[config.mk]
export PLATFORM = asap7
export DESIGN_NAME = instr_encoder
export DESIGN_NICKNAME = d
export VERILOG_FILES = /design/src/rtl/instr_encoder_pkg.sv /design/src/rtl/instr_enc_fifo.sv /design/src/rtl/instr_encoder.sv
export SDC_FILE = /design/constraint.sdc
export NUM_CORES = 1
export LEC_CHECK = 0
export ABC_AREA = 1
export BUFFER_PORTS_ARGS = -buffer_cell BUFx2_ASAP7_75t_R
export CAP_MARGIN = 25
export CORE_MARGIN = 1
export CORE_UTILIZATION = 55
export CORNER = TC
export CTS_CLUSTER_SIZE = 24
export DETAILED_ROUTE_END_ITERATION = 16
export PLACE_DENSITY = 0.83
export SETUP_SLACK_MARGIN = 5.0
export SLEW_MARGIN = 20
export SYNTH_ARGS = -nofsm -noshare
export SYNTH_HDL_FRONTEND = slang
export SYNTH_SLANG_ARGS = --single-unit
[constraint.sdc]
# times in ps, capacitances in fF
create_clock -name clk -period 1070 [get_ports clk]
set_input_delay 214 -clock clk [delete_from_list [all_inputs] [get_ports clk]]
set_output_delay 214 -clock clk [all_outputs]
set_load 2 [all_outputs]
[src/rtl/instr_encoder_pkg.sv]
// Shared types and field-packing helpers for the RV32I instruction encoder.
// The put_*_imm helpers return instr[31:7] with only the immediate bits placed.
package instr_encoder_pkg;

  typedef enum logic [4:0] {
    OPC_LOAD     = 5'b00000,
    OPC_MISC_MEM = 5'b00011,
    OPC_OPIMM    = 5'b00100,
    OPC_AUIPC    = 5'b00101,
    OPC_STORE    = 5'b01000,
    OPC_OP       = 5'b01100,
    OPC_LUI      = 5'b01101,
    OPC_BRANCH   = 5'b11000,
    OPC_JALR     = 5'b11001,
    OPC_JAL      = 5'b11011,
    OPC_SYSTEM   = 5'b11100
  } opcodes_t;

  typedef enum logic [2:0] {
    FMT_R   = 3'd0,
    FMT_I   = 3'd1,
    FMT_S   = 3'd2,
    FMT_B   = 3'd3,
    FMT_U   = 3'd4,
    FMT_J   = 3'd5,
    FMT_BAD = 3'd6
  } instr_fmt_t;

  localparam logic [31:0] NOP_INSTR = 32'h00000013;

  function automatic instr_fmt_t get_fmt(input opcodes_t op);
    case (op)
      OPC_OP:                         get_fmt = FMT_R;
      OPC_OPIMM, OPC_LOAD, OPC_JALR:  get_fmt = FMT_I;
      OPC_STORE:                      get_fmt = FMT_S;
      OPC_BRANCH:                     get_fmt = FMT_B;
      OPC_LUI, OPC_AUIPC:             get_fmt = FMT_U;
      OPC_JAL:                        get_fmt = FMT_J;
      default:                        get_fmt = FMT_BAD;
    endcase
  endfunction

  function automatic logic [24:0] put_I_imm(input logic [11:0] imm);
    put_I_imm = {imm, 13'd0};
  endfunction

  function automatic logic [24:0] put_S_imm(input logic [11:0] imm);
    put_S_imm = {imm[11:5], 13'd0, imm[4:0]};
  endfunction

  function automatic logic [24:0] put_B_imm(input logic [12:1] imm);
    put_B_imm = {imm[12], imm[10:5], 13'd0, imm[4:1], imm[11]};
  endfunction

  function automatic logic [24:0] put_U_imm(input logic [31:12] imm);
    put_U_imm = {imm, 5'd0};
  endfunction

  function automatic logic [24:0] put_J_imm(input logic [20:1] imm);
    put_J_imm = {imm[20], imm[10:1], imm[11], imm[19:12], 5'd0};
  endfunction

endpackage

[src/rtl/instr_enc_fifo.sv]
// Small synchronous FIFO for encoded words; when empty the output shows the
// most recently popped entry so the consumer-facing data holds its last value.
module instr_enc_fifo #(
  parameter int DEPTH = 4,
  parameter int W     = 42
) (
  input  logic                       clk,
  input  logic                       rst,
  input  logic                       push,
  input  logic [W-1:0]               din,
  input  logic                       pop,
  output logic [W-1:0]               dout,
  output logic [$clog2(DEPTH):0]     count,
  output logic                       empty
);
  localparam int PW = $clog2(DEPTH);

  logic [W-1:0]  mem [DEPTH];
  logic [PW-1:0] wr_ptr;
  logic [PW-1:0] rd_ptr;

  always_ff @(posedge clk or posedge rst) begin
    if (rst) begin
      wr_ptr <= '0;
      rd_ptr <= '0;
      count  <= '0;
      for (int i = 0; i < DEPTH; i++) mem[i] <= '0;
    end else begin
      if (push) begin
        mem[wr_ptr] <= din;
        wr_ptr      <= wr_ptr + PW'(1);
      end
      if (pop) rd_ptr <= rd_ptr + PW'(1);
      case ({push, pop})
        2'b10:   count <= count + (PW+1)'(1);
        2'b01:   count <= count - (PW+1)'(1);
        default: count <= count;
      endcase
    end
  end

  assign empty = (count == '0);
  assign dout  = empty ? mem[rd_ptr - PW'(1)] : mem[rd_ptr];

endmodule

[src/rtl/instr_encoder.sv]
// Streaming RV32I encoder: descriptor register, combinational pack, output FIFO.
// Optional immediate range checking is enabled with INSTR_ENC_RANGE_CHECK_EN.
module instr_encoder
  import instr_encoder_pkg::*;
#(
  parameter int DEPTH  = 4,
  parameter int ADDR_W = 10
) (
  input  logic              clk,
  input  logic              rst,
  input  logic              in_valid,
  output logic              in_ready,
  input  logic [4:0]        in_op,
  input  logic [4:0]        in_rd,
  input  logic [4:0]        in_rs1,
  input  logic [4:0]        in_rs2,
  input  logic [2:0]        in_funct3,
  input  logic              in_alt,
  input  logic [31:0]       in_imm,
  input  logic              addr_clr,
  output logic              out_valid,
  input  logic              out_ready,
  output logic [31:0]       out_instr,
  output logic [ADDR_W-1:0] out_addr,
  output logic              err
);
  localparam int CW = $clog2(DEPTH) + 1;
  localparam logic [CW-1:0] FULL_CNT = CW'(DEPTH);

  logic              stage_valid;
  logic [4:0]        stage_op, stage_rd, stage_rs1, stage_rs2;
  logic [2:0]        stage_f3;
  logic              stage_alt;
  logic [31:0]       stage_imm;
  logic [ADDR_W-1:0] addr_cnt;
  logic [ADDR_W-1:0] push_addr;
  logic [31:0]       enc;
  logic [31:0]       push_instr;
  logic              is_shift;
  instr_fmt_t        fmt;
  logic [CW-1:0]     fifo_count;
  logic              fifo_empty;
  logic              pop;
  logic              advance;

  assign pop      = out_valid && out_ready;
  assign advance  = stage_valid && ((fifo_count != FULL_CNT) || pop);
  assign in_ready = !rst && (!stage_valid || advance);

  always_ff @(posedge clk or posedge rst) begin
    if (rst) begin
      stage_valid <= 1'b0;
      stage_op    <= 5'd0;
      stage_rd    <= 5'd0;
      stage_rs1   <= 5'd0;
      stage_rs2   <= 5'd0;
      stage_f3    <= 3'd0;
      stage_alt   <= 1'b0;
      stage_imm   <= 32'd0;
    end else if (in_valid && in_ready) begin
      stage_valid <= 1'b1;
      stage_op    <= in_op;
      stage_rd    <= in_rd;
      stage_rs1   <= in_rs1;
      stage_rs2   <= in_rs2;
      stage_f3    <= in_funct3;
      stage_alt   <= in_alt;
      stage_imm   <= in_imm;
    end else if (advance) begin
      stage_valid <= 1'b0;
    end else begin
      stage_valid <= stage_valid;
    end
  end

  // SLLI/SRLI/SRAI carry funct7 in the upper immediate bits
  assign fmt      = get_fmt(opcodes_t'(stage_op));
  assign is_shift = (stage_op == OPC_OPIMM) && (stage_f3[1:0] == 2'b01);

  always_comb begin
    enc = NOP_INSTR;
    case (fmt)
      FMT_R: enc = {1'b0, stage_alt, 5'd0, stage_rs2, stage_rs1, stage_f3, stage_rd, stage_op, 2'b11};
      FMT_I: begin
        if (is_shift) begin
          enc = {1'b0, stage_alt, 5'd0, stage_imm[4:0], stage_rs1, stage_f3, stage_rd, stage_op, 2'b11};
        end else begin
          enc = {put_I_imm(stage_imm[11:0]) | {12'd0, stage_rs1, stage_f3, stage_rd}, stage_op, 2'b11};
        end
      end
      FMT_S: enc = {put_S_imm(stage_imm[11:0]) | {7'd0, stage_rs2, stage_rs1, stage_f3, 5'd0}, stage_op, 2'b11};
      FMT_B: enc = {put_B_imm(stage_imm[12:1]) | {7'd0, stage_rs2, stage_rs1, stage_f3, 5'd0}, stage_op, 2'b11};
      FMT_U: enc = {put_U_imm(stage_imm[31:12]) | {20'd0, stage_rd}, stage_op, 2'b11};
      FMT_J: enc = {put_J_imm(stage_imm[20:1]) | {20'd0, stage_rd}, stage_op, 2'b11};
      default: enc = NOP_INSTR;
    endcase
  end

`ifdef INSTR_ENC_RANGE_CHECK_EN
  logic viol;
  logic err_r;

  always_comb begin
    viol = 1'b0;
    case (fmt)
      FMT_R:   viol = 1'b0;
      FMT_I:   viol = is_shift ? (stage_imm[31:5] != 27'd0)
                               : !((&stage_imm[31:11]) || !(|stage_imm[31:11]));
      FMT_S:   viol = !((&stage_imm[31:11]) || !(|stage_imm[31:11]));
      FMT_B:   viol = !((&stage_imm[31:12]) || !(|stage_imm[31:12])) || stage_imm[0];
      FMT_U:   viol = (stage_imm[11:0] != 12'd0);
      FMT_J:   viol = !((&stage_imm[31:20]) || !(|stage_imm[31:20])) || stage_imm[0];
      default: viol = 1'b1;
    endcase
  end

  assign push_instr = viol ? NOP_INSTR : enc;

  // A fresh violation wins over a same-cycle clear so it is never lost
  always_ff @(posedge clk or posedge rst) begin
    if (rst) begin
      err_r <= 1'b0;
    end else if (advance && viol) begin
      err_r <= 1'b1;
    end else if (addr_clr) begin
      err_r <= 1'b0;
    end else begin
      err_r <= err_r;
    end
  end

  assign err = err_r;
`else
  assign push_instr = enc;
  assign err        = 1'b0;
`endif

  assign push_addr = addr_clr ? '0 : addr_cnt;

  always_ff @(posedge clk or posedge rst) begin
    if (rst) begin
      addr_cnt <= '0;
    end else if (addr_clr) begin
      addr_cnt <= advance ? ADDR_W'(1) : '0;
    end else if (advance) begin
      addr_cnt <= addr_cnt + ADDR_W'(1);
    end else begin
      addr_cnt <= addr_cnt;
    end
  end

  instr_enc_fifo #(
    .DEPTH (DEPTH),
    .W     (32 + ADDR_W)
  ) u_fifo (
    .clk   (clk),
    .rst   (rst),
    .push  (advance),
    .din   ({push_instr, push_addr}),
    .pop   (pop),
    .dout  ({out_instr, out_addr}),
    .count (fifo_count),
    .empty (fifo_empty)
  );

  assign out_valid = !fifo_empty;

endmodule

# Yosys cells after proc, flatten, opt, wreduce, memory -nomap -nowiden
# Memories as Yosys holds them, arrays and structs flattened.
# Index checks and enable logic that the tools add are counted.
dict set report classes {
  add_sub_neg 6
  order_cmp 4
  n_eq_ne 10
  n_mux 19
  n_bitwise 8
  reduce_logical 16
}
# cell count
set ops {}
lappend ops {{42-bit two-way mux} 6}
lappend ops {{32-bit case mux with 6 select lines} 1}
lappend ops {{42-bit binary-select mux with 2-bit select} 2}
lappend ops {{168-bit bitwise mux} 1}
lappend ops {{42-bit demux with 2-bit select} 1}
lappend ops {{25-bit by 18-bit bitwise OR with 25-bit output} 2}
lappend ops {{25-bit by 5-bit bitwise OR with 25-bit output} 2}
lappend ops {{32-bit two-way mux} 1}
lappend ops {{10-bit two-way mux} 3}
lappend ops {{25-bit by 13-bit bitwise OR with 25-bit output} 1}
lappend ops {{10-bit by 1-bit adder with 10-bit output, second input constant} 1}
lappend ops {{3-bit >= comparator, second input constant} 3}
lappend ops {{2-bit NOT with 3-bit output} 3}
lappend ops {{3-bit by 2-bit equality test with 1-bit output, second input constant} 2}
lappend ops {{3-bit equality test, second input constant} 2}
lappend ops {{1-bit logical AND} 6}
lappend ops {{3-bit logical NOT} 2}
lappend ops {{3-bit case mux with 2 select lines} 1}
lappend ops {{2-bit nonzero test} 3}
lappend ops {{5-bit by 3-bit equality test with 1-bit output, second input constant} 1}
lappend ops {{2-bit by 1-bit adder with 2-bit output, second input constant} 2}
lappend ops {{2-bit by 1-bit equality test with 1-bit output, second input constant} 2}
lappend ops {{3-bit by 1-bit adder with 3-bit output, second input constant} 1}
lappend ops {{3-bit by 1-bit equality test with 1-bit output, second input constant} 1}
lappend ops {{other kinds (8)} 13}
dict set report word_totals {
  regBits 242
  rom_bits 96
  input_bits 61
  out_inout_bits 45
  memories 1
}
# name depth word_bits read_ports rd_clocked_by_memory_dff write_ports line_no
set mem_list {}
lappend mem_list {{(name not given)} 32 3 1 0 0 instr_encoder_pkg.sv:32} ;# case (op)

# Depth between registers and ports, before layout
# Gate-level depths: netlist of the first run.
dict set report depth {
  depth_word 9
  ltp_mapped 10
  depth_no_buf 9
}

# Modules after synthesis
# A second synthesis of the first run with hierarchy kept.
dict set report unflattened {
  cells_unflattened 1866
  hier_area_um2 241.430
}
# module n_inst cells_each area_per_inst_um2 seq_area_each_um2
set modules_own_cells {}
lappend modules_own_cells {instr_enc_fifo 1 1449 182.221 66.339}
lappend modules_own_cells {instr_encoder 1 417 59.209 25.398}

# Worst setup path before layout of the first run
# Ideal clock, no wire load.
dict set report synth_timing {
  path_type {input to output}
  start {in out_ready}
  end {out in_ready}
  t_arrival_ps 300.8
  t_required_ps 856.0
  path_slack_ps 555.2
  stages 5
  path_cell_list {INVx1 -> NAND2x1 -> NOR2x1 -> AO21x1 -> INVx1}
}
dict set report synth_between {
  elab_chain_len 5
}
# element line_no
set synth_lines {}
lappend synth_lines {{start, declared} instr_encoder.sv:22} ;# input logic out_ready,
lappend synth_lines {{1-bit logical AND} instr_encoder.sv:46} ;# assign pop = out_valid && out_ready;
lappend synth_lines {{1-bit logical OR} instr_encoder.sv:47} ;# assign advance = stage_valid && ((fifo_count != FULL_CNT) || pop);
lappend synth_lines {{1-bit logical AND} instr_encoder.sv:47}
lappend synth_lines {{1-bit logical OR} instr_encoder.sv:48} ;# assign in_ready = !rst && (!stage_valid || advance);
lappend synth_lines {{1-bit logical AND} instr_encoder.sv:48}
lappend synth_lines {{end, declared} instr_encoder.sv:12} ;# output logic in_ready,
# Every way passes these cells.

# Worst setup path in the final report of the first run
dict set report layout_timing {
  start {reg u_fifo.rd_ptr[1]}
  end {out out_instr[14]}
}
dict set report layout_between {
  elab_chain_len 6
  elab_cells_between_ends 10
}
# element line_no
set layout_lines {}
lappend layout_lines {{start, declared} instr_enc_fifo.sv:20} ;# logic [PW-1:0] rd_ptr;
lappend layout_lines {{start signal, assigned} instr_enc_fifo.sv:33} ;# if (pop) rd_ptr <= rd_ptr + PW'(1);
lappend layout_lines {{2-bit by 1-bit subtractor with 2-bit output} instr_enc_fifo.sv:43} ;# assign dout = empty ? mem[rd_ptr - PW'(1)] : mem[rd_ptr];
lappend layout_lines {{2-bit NOT with 3-bit output (not written as such)} instr_enc_fifo.sv:43}
lappend layout_lines {{42-bit binary-select mux with 2-bit select} instr_enc_fifo.sv:43}
lappend layout_lines {{42-bit two-way mux (not written as such) (2 in series)} instr_enc_fifo.sv:43}
lappend layout_lines {{42-bit two-way mux (*)} instr_enc_fifo.sv:43}
lappend layout_lines {{end, declared} instr_encoder.sv:23} ;# output logic [31:0] out_instr,
# Every way passes the cells marked *; elsewhere a longest branch is shown, timed or not. The select of a mux whose other input is x is not followed.

==> results of run 1 <==
==> power by group <==
part / internal, mW / total [mW] / switching, mW
logic: 0.368 / 0.802 / 0.433
registers: 0.370 / 0.462 / 0.0913
clock network: 0.115 / 0.208 / 0.0931
==> layout make-up <==
type / instances / area, um2 / area share
multi-input combinational: 1013 / 101.4 / 0.4436
sequential: 238 / 90.22 / 0.3949
inverter: 137 / 6.269 / 0.02744
tie: 239 / 10.45 / 0.04575
clock buffer: 43 / 6.517 / 0.02852
timing repair buffer: 122 / 9.273 / 0.04058
tap: 142 / 4.141 / 0.01812
clock inverter: 3 / 0.2479 / 0.001085
==> cell families (layout without fill, tap and decap cells) <==
family	after synthesis	in the layout	share of synthesized area
AO/OA/AOI/OAI	587	587	0.2984
XOR/XNOR	6	6	0.004652
buffers and inverters	252	305	0.07331
flip-flops	238	238	0.4362
other	2	239	0.0004230
AND/OR/NAND/NOR	420	420	0.1870
==> synthesized netlist by cell type, drive strengths merged <==
master	n
XOR2	5
NOR2	172
AO21	298
XNOR2	1
NAND2	90
OAI21	40
AND4	1
AOI21	120
OA211	25
BUF	115
AOI22	27
NOR3	8
NAND3	4
DFFASRHQN	238
OA22	25
AND3	43
TIEHI	1
OR3	37
TIELO	1
AND2	63
AO221	18
INV	137
OA21	22
OR2	1
OAI22	1
AND5	1
AO22	11
==> worst paths after layout <==
| check | end | slack, ps | startpoint | depth (start not counted) |
|---|---|---|---|---|
| max reg2reg | stage_imm[6] | 610 | u_fifo.count[0] | 8 |
| min in group asynchronous | stage_imm[17] | 158 | rst | 2 |
| max in group asynchronous | u_fifo.mem[81] | 716 | rst | 3 |
| min | u_fifo.mem[137] | 60 | u_fifo.mem[137] | 1 |
| min reg2reg | u_fifo.mem[137] | 60 | u_fifo.mem[137] | 1 |
| max | out_instr[14] | 250 | u_fifo.rd_ptr[1] | 7 |
==> per-layer routing <==
metal | part of all wire | GRT usage | vias to the layer above | wire length [um]
M3 | 0.51 | 0.2531 | 1165 | 2315
M4 | 0.14 | 0.03180 | 109 | 645
M1 | - | - | 5392 | -
M5 | 0.018 | 0.01487 | 0 | 83
M6 | 0 | 0 | 0 | 0
M2 | 0.32 | 0.2752 | 8223 | 1453
M7 | 0 | 0 | - | 0
==> flip-flops by register name, summed over array words and instances, names as in the netlist <==
register / flops
addr_cnt: 10
stage_alt: 1
stage_f3: 3
stage_imm: 32
stage_op: 5
stage_rd: 5
stage_rs1: 5
stage_rs2: 5
stage_valid: 1
u_fifo.count: 3
u_fifo.mem: 164
u_fifo.rd_ptr: 2
u_fifo.wr_ptr: 2
==> metrics by stage <==
| stage | std cells | hold slack (ps) |
|---|---|---|
| 6_report | 1937 | 59.68 |
| 3_3_place_gp | 1891 | 58.23 |
| 3_5_place_dp | 1891 | 59.33 |
| 2_1_floorplan | 1742 | 56.05 |
| 5_1_grt | 1937 | 60.74 |
| 4_1_cts | 1937 | 59.01 |
==> worst register-to-register path, stage by stage, from the launching register on <==
cell	delay, ps
DFFASRHQNx1	73
NAND2x1	38
NOR2x1	38
AO21x1	32
INVx1	13
AND2x4	62
BUFx3	105
NOR2x1	59
AO21x1	28
==> cell usage in the layout (no fill, tap or decap), types with 2 or more instances in the layout <==
master and count:
AO21x1 296, DFFASRHQNx1 238, TIEHIx1 238, NOR2x1 165
INVx1 128, AOI21x1 120, BUFx2 112, NAND2x1 85
AND2x2 62, AND3x1 43, OAI21x1 40, OR3x1 37
BUFx8 31, AOI22x1 27, OA211x2 25, OA22x2 25
OA21x2 22, AO221x1 18, BUFx3 17, AO22x1 11
NOR2x2 7, NOR3x1 7, INVx3 6, XOR2x2 5
NAND2x2 5, NAND3x1 3, INVx2 3, BUFx4 3
AO21x2 2, BUFx10 2
==> out/metrics.csv, run 1 <==
stage;metric;value;unit
run_status;outcome;completed;
timing;clk_skew;10.01;ps
hold_path;Hold Crit Class;reg -> reg;
final_layout;antenna diode count;0;
global_route;Tot GR Track Use;0.1182;
clock_tree;Clock Latency Late Sink;103;ps
final_layout;# fillers;1898;
drt;final wirelength;4498;um
pwr;Leak;144.5;nW
synthesis;post-synthesis cell type count;39;
critical_path;critical path class;reg -> out;
timing;post-route setup TNS;0;ps
timing;final hold violation count;0;
pwr;total power;1.471;mW
synthesis;Avg Inst Size Synth;0.1374;um2
clock_tree;setup bufs post-CTS;0;
drt;Routed WL per cell;2.322;um
clock_tree;post_cts resized;0;
placed_design;Detail Placement HPWL;2937;um
clock_tree;clock slew at reported path FFs;16;ps
synthesis;Area contributors post-synth;DFFASRHQNx1 44%, AO21x1 13%, NOR2x1 7.0%, AOI21x1 6.8%, NAND2x1 3.6%;
final_layout;area growth from synthesis to layout;10.47;%
clock_tree;H-tree depth;1;
synthesis;Synth warnings;1;
critical_path;Worst setup EP type;output pin;
critical_path;worst endpoint required time;856;ps
flow_run;Max-Cap Viols;0;
final_layout;post-route cell area;228.5;um2
global_route;largest net degree at the start of global routing;144;
drt;DR vias;14890;
placed_design;Final GP Congestion;0.5879;
die;die footprint;457.6;um2
timing;Max Freq;1.220;GHz
clock_tree;CTS tree;built;
timing;period utilisation layout;0.7659;
final_layout;post-layout util;0.6165;
die;Die Y;21.39;um
drt;drt first pass iters;4;
clock_tree;clock sink count;238;
timing;RSZ-0062 raised after global routing;no;
die;Initial Util;0.5581;
critical_path;Crit path top cell by count;AO21x1;
final_layout;share of post-route cells with drive strength above 1;0.1866;
clock_tree;cell chosen for the clock root;BUFx4;
synthesis;Yosys reg bits;238;
die;Die Wd;21.39;um
global_route;first-pass GRT wire length;7114;um
drt;DRC viols;0;
drt;initial drt markers;403;
placed_design;Post-DP Area;221.7;um2
final_layout;Total Nets Final;1841;
drt;Antenna Violating Nets Remaining;0;
timing;min Tclk post-route;819.5;ps
die;row count;71;
timing;Slew @ Worst Pin;252.0;ps
critical_path;CP bufs+invs;3;
placed_design;pre-CTS setup slack;372.0;ps
clock_tree;hold_buf cts;0;
clock_tree;CTS buffer count;29;
synthesis;Post-Synthesis Cells;1505;
timing;Worst Setup Slack, final;250.5;ps
critical_path;family with the most delay on the worst path;buffers and inverters;
critical_path;CP Launch Type;flop;
timing;Final Max Tran Viols;0;
synthesis;cell taking the most area after synthesis;DFFASRHQNx1;
clock_tree;Max clock buf depth;3;
synthesis;Seq/Total Area, Yosys;0.4362;
critical_path;Cell Chain, Critical Path;INVx3, BUFx3, AO21x1, AO21x1, AOI21x1, AO21x1, BUFx2;
pwr;pwr dens;6437;mW/mm2
die;I/O pin count;106;
drt;vias per cell;7.687;
critical_path;CP max stage cell;DFFASRHQNx1;
critical_path;peak fanout along the critical path;61;
synthesis;Mapped Area;206.8;um2
die;Core Area;370.6;um2
global_route;vias in the first global route;13750;
timing;final setup fails;0;
global_route;GRT overflow;0;
critical_path;Crit path largest cell delay;151;ps
critical_path;Crit path arrival time;606;ps
placed_design;I/O Buffers;104;
synthesis;Synth top area share;0.4362;
pwr;Worst VDD drop;1918;uV
timing;relative slew slack;0.2126;
No activity file was read; power rests on OpenSTA's default activity.
==> run 2, diff against run 1 <==
--- a/config.mk
+++ b/config.mk
@@ -13,7 +13,7 @@
 export CORNER = TC
 export CTS_CLUSTER_SIZE = 24
 export DETAILED_ROUTE_END_ITERATION = 16
-export PLACE_DENSITY = 0.83
+export PLACE_DENSITY = 0.86
 export SETUP_SLACK_MARGIN = 5.0
 export SLEW_MARGIN = 20
 export SYNTH_ARGS = -nofsm -noshare
==> constraint.sdc (replaced) <==
# times in ps, capacitances in fF
create_clock -name clk -period 699 [get_ports clk]
set_input_delay 139.8 -clock clk [delete_from_list [all_inputs] [get_ports clk]]
set_output_delay 139.8 -clock clk [all_outputs]
set_load 2 [all_outputs]
==> out/metrics.csv, run 2 (synthesis gave the netlist of run 1 again) <==
stage;metric;value;unit;change
drt;DR vias;14730;;was 14,890
critical_path;critical path class;reg -> out;;unchanged
drt;drt first pass iters;4;;unchanged
placed_design;placed insts;1899;;was 1,891
critical_path;CP Launch Type;flop;;unchanged
drt;initial drt markers;388;;was 403
clock_tree;CTS buffer count;29;;unchanged
pwr;pwr dens;9807;mW/mm2;was 6437 mW/mm2
clock_tree;CTS tree;built;;unchanged
die;Die Wd;21.39;um;unchanged
critical_path;family with the most delay on the worst path;buffers and inverters;;unchanged
final_layout;biggest registers after layout;u_fifo.mem (164), stage_imm (32), addr_cnt (10);;unchanged
drt;M4 Routed Length;655;um;was 645 um
clock_tree;clock sink count;238;;unchanged
die;row count;71;;unchanged
timing;Slew @ Worst Pin;283.6;ps;was 252.0 ps
critical_path;CP max stage cell;INVx1;;was DFFASRHQNx1
final_layout;most frequent cells in the layout;296 x AO21x1, 238 x DFFASRHQNx1, 238 x TIEHIx1;;unchanged
timing;clk_skew;7.095;ps;was 10.01 ps
timing;period utilisation layout;0.8575;;
critical_path;Cell Chain, Critical Path;BUFx3, AND2x2, INVx1, OA21x2, OA21x2, OAI21x1, BUFx2;;was INVx3, BUFx3, AO21x1, AO21x1, AOI21x1, AO21x1, BUFx2
critical_path;Crit path top cell by count;OA21x2;;was AO21x1
placed_design;Detail Placement HPWL;2926;um;was 2937 um
clock_tree;H-tree depth;1;;unchanged
critical_path;Setup crit start;u_fifo.rd_ptr[1];;unchanged
critical_path;Worst R2R Path Depth;8;;unchanged
drt;vias per cell;7.579;;was 7.687
global_route;vias in the first global route;13470;;was 13,750
hold_path;HP Start;u_fifo.mem[4];;was u_fifo.mem[137]
final_layout;share of post-route cells with drive strength above 1;0.1898;;was 0.1866
placed_design;pre-CTS setup slack;194.8;ps;was 372.0 ps
timing;Final Max Tran Viols;0;;unchanged
pwr;Leak;146.1;nW;was 144.5 nW
timing;final setup fails;0;;unchanged
die;I/O pin count;106;;unchanged
clock_tree;hold_buf cts;0;;unchanged
clock_tree;setup bufs post-CTS;0;;unchanged
final_layout;Largest register FFs;164;;unchanged
clock_tree;Clock Latency Late Sink;100;ps;was 103 ps
hold_path;Hold Crit Class;reg -> reg;;unchanged
final_layout;Most flops, register;u_fifo.mem;;unchanged
flow_run;Max-Cap Viols;0;;unchanged
drt;M2 WL;1362;um;was 1453 um
global_route;Tot GR Track Use;0.1168;;was 0.1182
clock_tree;Max clock buf depth;3;;unchanged
critical_path;Crit path arrival time;460;ps;was 606 ps
die;die footprint;457.6;um2;unchanged
final_layout;Total Nets Final;1851;;was 1,841
clock_tree;clock slew at reported path FFs;15;ps;was 16 ps
pwr;Worst VDD drop;4187;uV;was 1918 uV
hold_path;WHS Path Cells;1;;unchanged
placed_design;I/O Buffers;104;;unchanged
drt;DRC viols;0;;unchanged
placed_design;Final GP Congestion;0.5511;;was 0.5879
critical_path;worst endpoint required time;559;ps;was 856 ps
global_route;largest net degree at the start of global routing;121;;was 144
global_route;GRT overflow;0;;unchanged
die;Die Y;21.39;um;unchanged
global_route;first-pass GRT wire length;7025;um;was 7114 um
final_layout;most common cell after layout, fill and taps aside;AO21x1;;unchanged
final_layout;area growth from synthesis to layout;10.88;%;was 10.47%
critical_path;CP bufs+invs;3;;unchanged
drt;Antenna Violating Nets Remaining;0;;unchanged
clock_tree;post_cts resized;0;;unchanged
drt;M3 WL;2355;um;was 2315 um
critical_path;Crit path largest cell delay;78;ps;was 151 ps
die;Core Area;370.6;um2;unchanged
timing;Worst Setup Slack, final;99.58;ps;was 250.5 ps
timing;relative slew slack;0.1139;;was 0.2126
timing;Max Freq;1.668;GHz;
critical_path;worst r2r src;u_fifo.count[0];;unchanged
timing;post-route setup TNS;0;ps;unchanged
clock_tree;cell chosen for the clock root;BUFx4;;unchanged
critical_path;Reg2Reg Setup Slack;267;ps;was 610 ps
run_status;outcome;completed;;unchanged
final_layout;antenna diode count;0;;unchanged
critical_path;r2r endpoint;u_fifo.mem[101];;was stage_imm[6]
drt;final wirelength;4454;um;was 4498 um
final_layout;non-filler cells, final;1944;;was 1,937
timing;min Tclk post-route;599.4;ps;
hold_path;Hold Path Sink;u_fifo.mem[4];;was u_fifo.mem[137]
timing;RSZ-0062 raised after global routing;no;;unchanged
drt;Routed WL per cell;2.291;um;was 2.322 um
timing;final hold violation count;0;;unchanged
die;Initial Util;0.5581;;unchanged
critical_path;Worst setup EP type;output pin;;unchanged
critical_path;peak fanout along the critical path;19;;was 61
==> run 2: final cells by class <==
type / instances / area [um2]
Timing Repair Buffer: 132 / 10.56
Clock inverter: 1 / 0.07290
Inverter: 137 / 6.299
Clock buffer: 42 / 6.240
Multi-Input combinational cell: 1013 / 101.4
Tie cell: 239 / 10.45
Fill cell: 1918 / 141.3
Sequential cell: 238 / 90.22
Tap cell: 142 / 4.141
==> run 2: worst register-to-register path, stage delays in order (launching register included) <==
cell,delay (ps)
DFFASRHQNx1,73
NAND2x1,39
NOR2x1,38
NOR2x2,40
NAND2x2,25
NOR2x1,18
BUFx3,98
NOR2x1,55
AOI21x1,20
==> run 2: routing by layer <==
layer | GRT usage | share of wire
M2 | 0.2685 | 0.31
M6 | 0 | 0
M3 | 0.2571 | 0.53
M4 | 0.02576 | 0.15
M5 | 0.01531 | 0.018
M7 | 0 | 0
==> run 2: worst max path at each step <==
| stage | endpoint | slack, ps | depth (start not counted) |
|---|---|---|---|
| after floorplan | addr_cnt[0] | 240 | 1 |
| after global placement | out_instr[22] | 201 | 6 |
| after detailed placement | out_instr[22] | 195 | 6 |
| after CTS | out_instr[22] | 88 | 6 |
| after global routing | out_instr[22] | 89 | 7 |
| final | out_instr[1] | 100 | 7 |
==> run 2: power breakdown <==
part	internal, mW	total [mW]	switching [mW]
clock network	0.166	0.302	0.136
logic	0.570	1.25	0.683
registers	0.567	0.695	0.127
==> run 2: metrics by stage <==
stage | cell area [um2] | hold WS [ps] | utilization | power, mW
final | 229.3 | 58.81 | 0.6189 | 2.249
after global routing | 229.3 | 51.98 | 0.6189 | 2.330
after CTS | 229.1 | 55.87 | 0.6181 | 2.246
after detailed placement | 222.7 | 58.85 | 0.6010 | 1.947
after global placement | 222.7 | 58.08 | 0.6010 | 1.926
after floorplan | 217.2 | 56.05 | - | 1.739
==> run 3, diff against run 2 <==
--- a/config.mk
+++ b/config.mk
@@ -6,11 +6,13 @@
 export NUM_CORES = 1
 export LEC_CHECK = 0
 export ABC_AREA = 1
+export ABC_CLOCK_PERIOD_IN_PS = 699
 export BUFFER_PORTS_ARGS = -buffer_cell BUFx2_ASAP7_75t_R
 export CAP_MARGIN = 25
 export CORE_MARGIN = 1
 export CORE_UTILIZATION = 55
 export CORNER = TC
+export CTS_BUF_LIST = BUFx4_ASAP7_75t_R BUFx8_ASAP7_75t_R
 export CTS_CLUSTER_SIZE = 24
 export DETAILED_ROUTE_END_ITERATION = 16
 export PLACE_DENSITY = 0.86
@@ -18,4 +20,6 @@
 export SLEW_MARGIN = 20
 export SYNTH_ARGS = -nofsm -noshare
 export SYNTH_HDL_FRONTEND = slang
+export SYNTH_HIERARCHICAL = 1
+export SYNTH_MINIMUM_KEEP_SIZE = 0
 export SYNTH_SLANG_ARGS = --single-unit
==> out/metrics.csv, run 3 <==
stage;metric;value;unit;change
critical_path;family with the most delay on the worst path;buffers and inverters;;unchanged
synthesis;post-synthesis cell type count;33;;was 39
synthesis;ys flop type;DFFASRHQNx1;;unchanged
die;row count;77;;was 71
synthesis;count leader, synth;NAND2x1;;was AO21x1
clock_tree;setup bufs post-CTS;0;;unchanged
timing;RSZ-0062 raised after global routing;no;;unchanged
clock_tree;CTS tree;built;;unchanged
critical_path;Cell Chain, Critical Path;NAND2x2, NOR2x2, BUFx6f, INVx3, OAI21x1, NAND2x1, BUFx2;;was BUFx3, AND2x2, INVx1, OA21x2, OA21x2, OAI21x1, BUFx2
critical_path;worst r2r src;u_fifo/count[0];;was u_fifo.count[0]
timing;relative slew slack;0.2342;;was 0.1139
critical_path;worst endpoint required time;559;ps;about the same
synthesis;Mapped Area;241.4;um2;was 206.8 um2
clock_tree;Clock Latency Late Sink;102;ps;was 100 ps
timing;post-route setup TNS;0;ps;unchanged
drt;DR vias;16500;;was 14,730
critical_path;Worst R2R Path Depth;10;;was 8
final_layout;# fillers;2162;;was 1,918
synthesis;Commonest cells post-synth;322 x NAND2x1, 299 x NOR2x1, 242 x DFFASRHQNx1;;was 296 x AO21x1, 238 x DFFASRHQNx1, 165 x NOR2x1
pwr;total power;2.405;mW;was 2.249 mW
drt;final wirelength;4951;um;was 4454 um
final_layout;Largest register FFs;168;;was 164
synthesis;asr flop ratio synth;1.000;;unchanged
synthesis;Synth warnings;33;;was 1
die;Core Area;434.5;um2;was 370.6 um2
global_route;Tot GR Track Use;0.1131;;was 0.1168
timing;Slew @ Worst Pin;245.1;ps;was 283.6 ps
critical_path;CP Depth;7;;unchanged
pwr;Worst VDD drop;5329;uV;was 4187 uV
pwr;power share of the clock group;0.133;;was 0.134
hold_path;Hold Crit Class;in -> reg;;was reg -> reg
timing;final setup fails;0;;unchanged
placed_design;placed insts;2266;;was 1,899
die;Die Y;22.95;um;was 21.39 um
critical_path;Worst setup EP type;output pin;;unchanged
final_layout;biggest registers after layout;u_fifo/mem (168), stage_imm (32), addr_cnt (10);;was u_fifo.mem (164), stage_imm (32), addr_cnt (10)
timing;Final Max Tran Viols;0;;unchanged
pwr;pwr dens;9143;mW/mm2;was 9807 mW/mm2
pwr;combinational share of power;0.570;;was 0.557
final_layout;share of post-route cells with drive strength above 1;0.1235;;was 0.1898
synthesis;Area contributors post-synth;DFFASRHQNx1 38%, NAND2x1 12%, NOR2x1 11%, AOI21x1 9.8%, OAI21x1 6.8%;;was DFFASRHQNx1 44%, AO21x1 13%, NOR2x1 7.0%, AOI21x1 6.8%, NAND2x1 3.6%
pwr;Internal;1.259;mW;was 1.303 mW
global_route;first-pass GRT wire length;7876;um;was 7025 um
timing;final hold violation count;0;;unchanged
final_layout;area growth from synthesis to layout;8.950;%;was 10.88%
placed_design;I/O Buffers;104;;unchanged
synthesis;Synth top area share;0.3800;;was 0.4362
run_status;outcome;completed;;unchanged
drt;DRC viols;0;;unchanged
drt;drt first pass iters;6;;was 4
global_route;vias in the first global route;15430;;was 13,470
final_layout;Total Nets Final;2207;;was 1,851
drt;Routed WL per cell;2.138;um;was 2.291 um
final_layout;non-filler cells, final;2316;;was 1,944
critical_path;Crit path arrival time;518;ps;was 460 ps
final_layout;Most flops, register;u_fifo/mem;;was u_fifo.mem
global_route;largest net degree at the start of global routing;131;;was 121
drt;initial drt markers;360;;was 388
drt;vias per cell;7.124;;was 7.579
synthesis;Seq/Total Area, Yosys;0.3800;;was 0.4362
critical_path;Setup crit start;u_fifo/count[0];;was u_fifo.rd_ptr[1]
clock_tree;Max clock buf depth;3;;unchanged
placed_design;Detail Placement HPWL;3465;um;was 2926 um
pwr;sw frac;0.4766;;was 0.4206
clock_tree;clock sink count;242;;was 238
timing;Max Freq;1.520;GHz;was 1.668 GHz
synthesis;Yosys reg bits;242;;was 238
timing;period utilisation layout;0.9411;;was 0.8575
clock_tree;H-tree depth;1;;unchanged
die;Initial Util;0.5557;;was 0.5581
drt;Antenna Violating Nets Remaining;0;;unchanged
synthesis;cell taking the most area after synthesis;DFFASRHQNx1;;unchanged
synthesis;Avg Inst Size Synth;0.1294;um2;was 0.1374 um2
critical_path;Reg2Reg Setup Slack;219;ps;was 267 ps
die;Die Wd;22.95;um;was 21.39 um
critical_path;critical path class;reg -> out;;unchanged
clock_tree;CTS buffer count;28;;was 29
global_route;GRT overflow;0;;unchanged
hold_path;WHS Path Cells;3;;was 1
timing;clk_skew;8.884;ps;was 7.095 ps
clock_tree;hold_buf cts;0;;unchanged
final_layout;most common cell after layout, fill and taps aside;NAND2x1;;was AO21x1
final_layout;Reg area;91.74;um2;was 90.22 um2
final_layout;most frequent cells in the layout;322 x NAND2x1, 299 x NOR2x1, 250 x TIEHIx1;;was 296 x AO21x1, 238 x DFFASRHQNx1, 238 x TIEHIx1
clock_tree;post_cts resized;0;;unchanged
hold_path;HP Start;in_imm[16];;was u_fifo.mem[4]
flow_run;Max-Cap Viols;0;;unchanged
synthesis;Post-Synthesis Cells;1866;;was 1,505
final_layout;antenna diode count;0;;unchanged
clock_tree;clock slew at reported path FFs;15;ps;about the same
critical_path;Crit path largest cell delay;111;ps;was 78 ps
pwr;Leak;178.2;nW;was 146.1 nW
pwr;sequential power share;0.297;;was 0.309
clock_tree;cell chosen for the clock root;BUFx4;;unchanged
placed_design;Final GP Congestion;0.5798;;was 0.5511
die;die footprint;526.7;um2;was 457.6 um2
final_layout;footprint of the multi-input gates;127.8;um2;was 101.4 um2
critical_path;peak fanout along the critical path;43;;was 19
timing;min Tclk post-route;657.9;ps;was 599.4 ps
critical_path;CP bufs+invs;3;;unchanged
die;I/O pin count;106;;unchanged
critical_path;CP max stage cell;INVx3;;was INVx1
critical_path;CP Launch Type;flop;;unchanged
pwr;NetSw;1.146;mW;was 945.9 uW
## run 3: cell count changes in the layout (fill, tap and decap cells not counted), moves of 18 or more
cell	change
AO21x1	-153
AOI22x1	-26
OA22x2	-25
NAND3x1	+45
NAND2x1	+237
NOR2x1	+134
OAI21x1	+100
INVx1	+75
AOI21x1	+83
OR3x1	-24
AND3x1	-34
OA211x2	-25
AO221x1	-18
## run 3: stage by stage
| stage | cell area (um2) | util | setup slack [ps] | hold WS (ps) |
|---|---|---|---|---|
| 2_1_floorplan | 252.3 | - | 81.80 | 55.76 |
| 3_3_place_gp | 254.7 | 0.5862 | 158.1 | 58.20 |
| 3_5_place_dp | 254.8 | 0.5865 | 153.4 | 58.67 |
| 4_1_cts | 261.6 | 0.6022 | 43.45 | 52.93 |
| 5_1_grt | 263.0 | 0.6054 | 10.71 | 49.75 |
| 6_report | 263.0 | 0.6054 | 41.14 | 57.12 |
## run 3: area by class of cell
class	instances	share of cell area
Sequential cell	242	0.3488
Tap cell	154	0.01707
Multi-Input combinational cell	1279	0.4857
Timing Repair Buffer	128	0.04390
Clock buffer	46	0.02589
Inverter	216	0.03697
Tie cell	251	0.04174
## run 3: routing by layer
layer | GRT usage | vias to the layer above | routed length [um]
M1 | - | 6184 | -
M4 | 0.02135 | 107 | 598
M5 | 0.01806 | 0 | 95
M6 | 0 | 0 | 0
M7 | 0 | - | 0
M3 | 0.2421 | 1102 | 2560
M2 | 0.2687 | 9107 | 1696
## run 3: worst register-to-register path, stage delays in order (launching register included)
cell and delay (ps):
DFFASRHQNx1 84, NAND2x2 31, NOR2x2 17, INVx2 12, NAND2x1 17, AOI21x1 60, INVx2 28, OR3x1 77
BUFx10 63, NOR2x1 63, AOI21x1 14
## run 3: final timing paths
check | endpoint
max | out_instr[31]
min | stage_imm[16]
max reg2reg | u_fifo/mem[73]
min reg2reg | stage_imm[27]
max in group asynchronous | u_fifo/mem[158]
min in group asynchronous | u_fifo/count[2]
## run 3: power by group through the flow
stage | clock network (mW) | registers (mW) | logic, mW
CTS | 0.321 | 0.714 | 1.36
global placement | 0 | 0.718 | 1.33
detailed placement | 0 | 0.722 | 1.35
finish | 0.320 | 0.715 | 1.37
global route | 0.335 | 0.724 | 1.44
floorplan | 0 | 0.700 | 1.21
## run 3: logic make-up after synthesis
logic type	share of synthesized area
buf+inv	0.09034
compound gates	0.2309
xor+xnor	0.004650
flops	0.3800
simple gates	0.2936
other cells	0.0005435
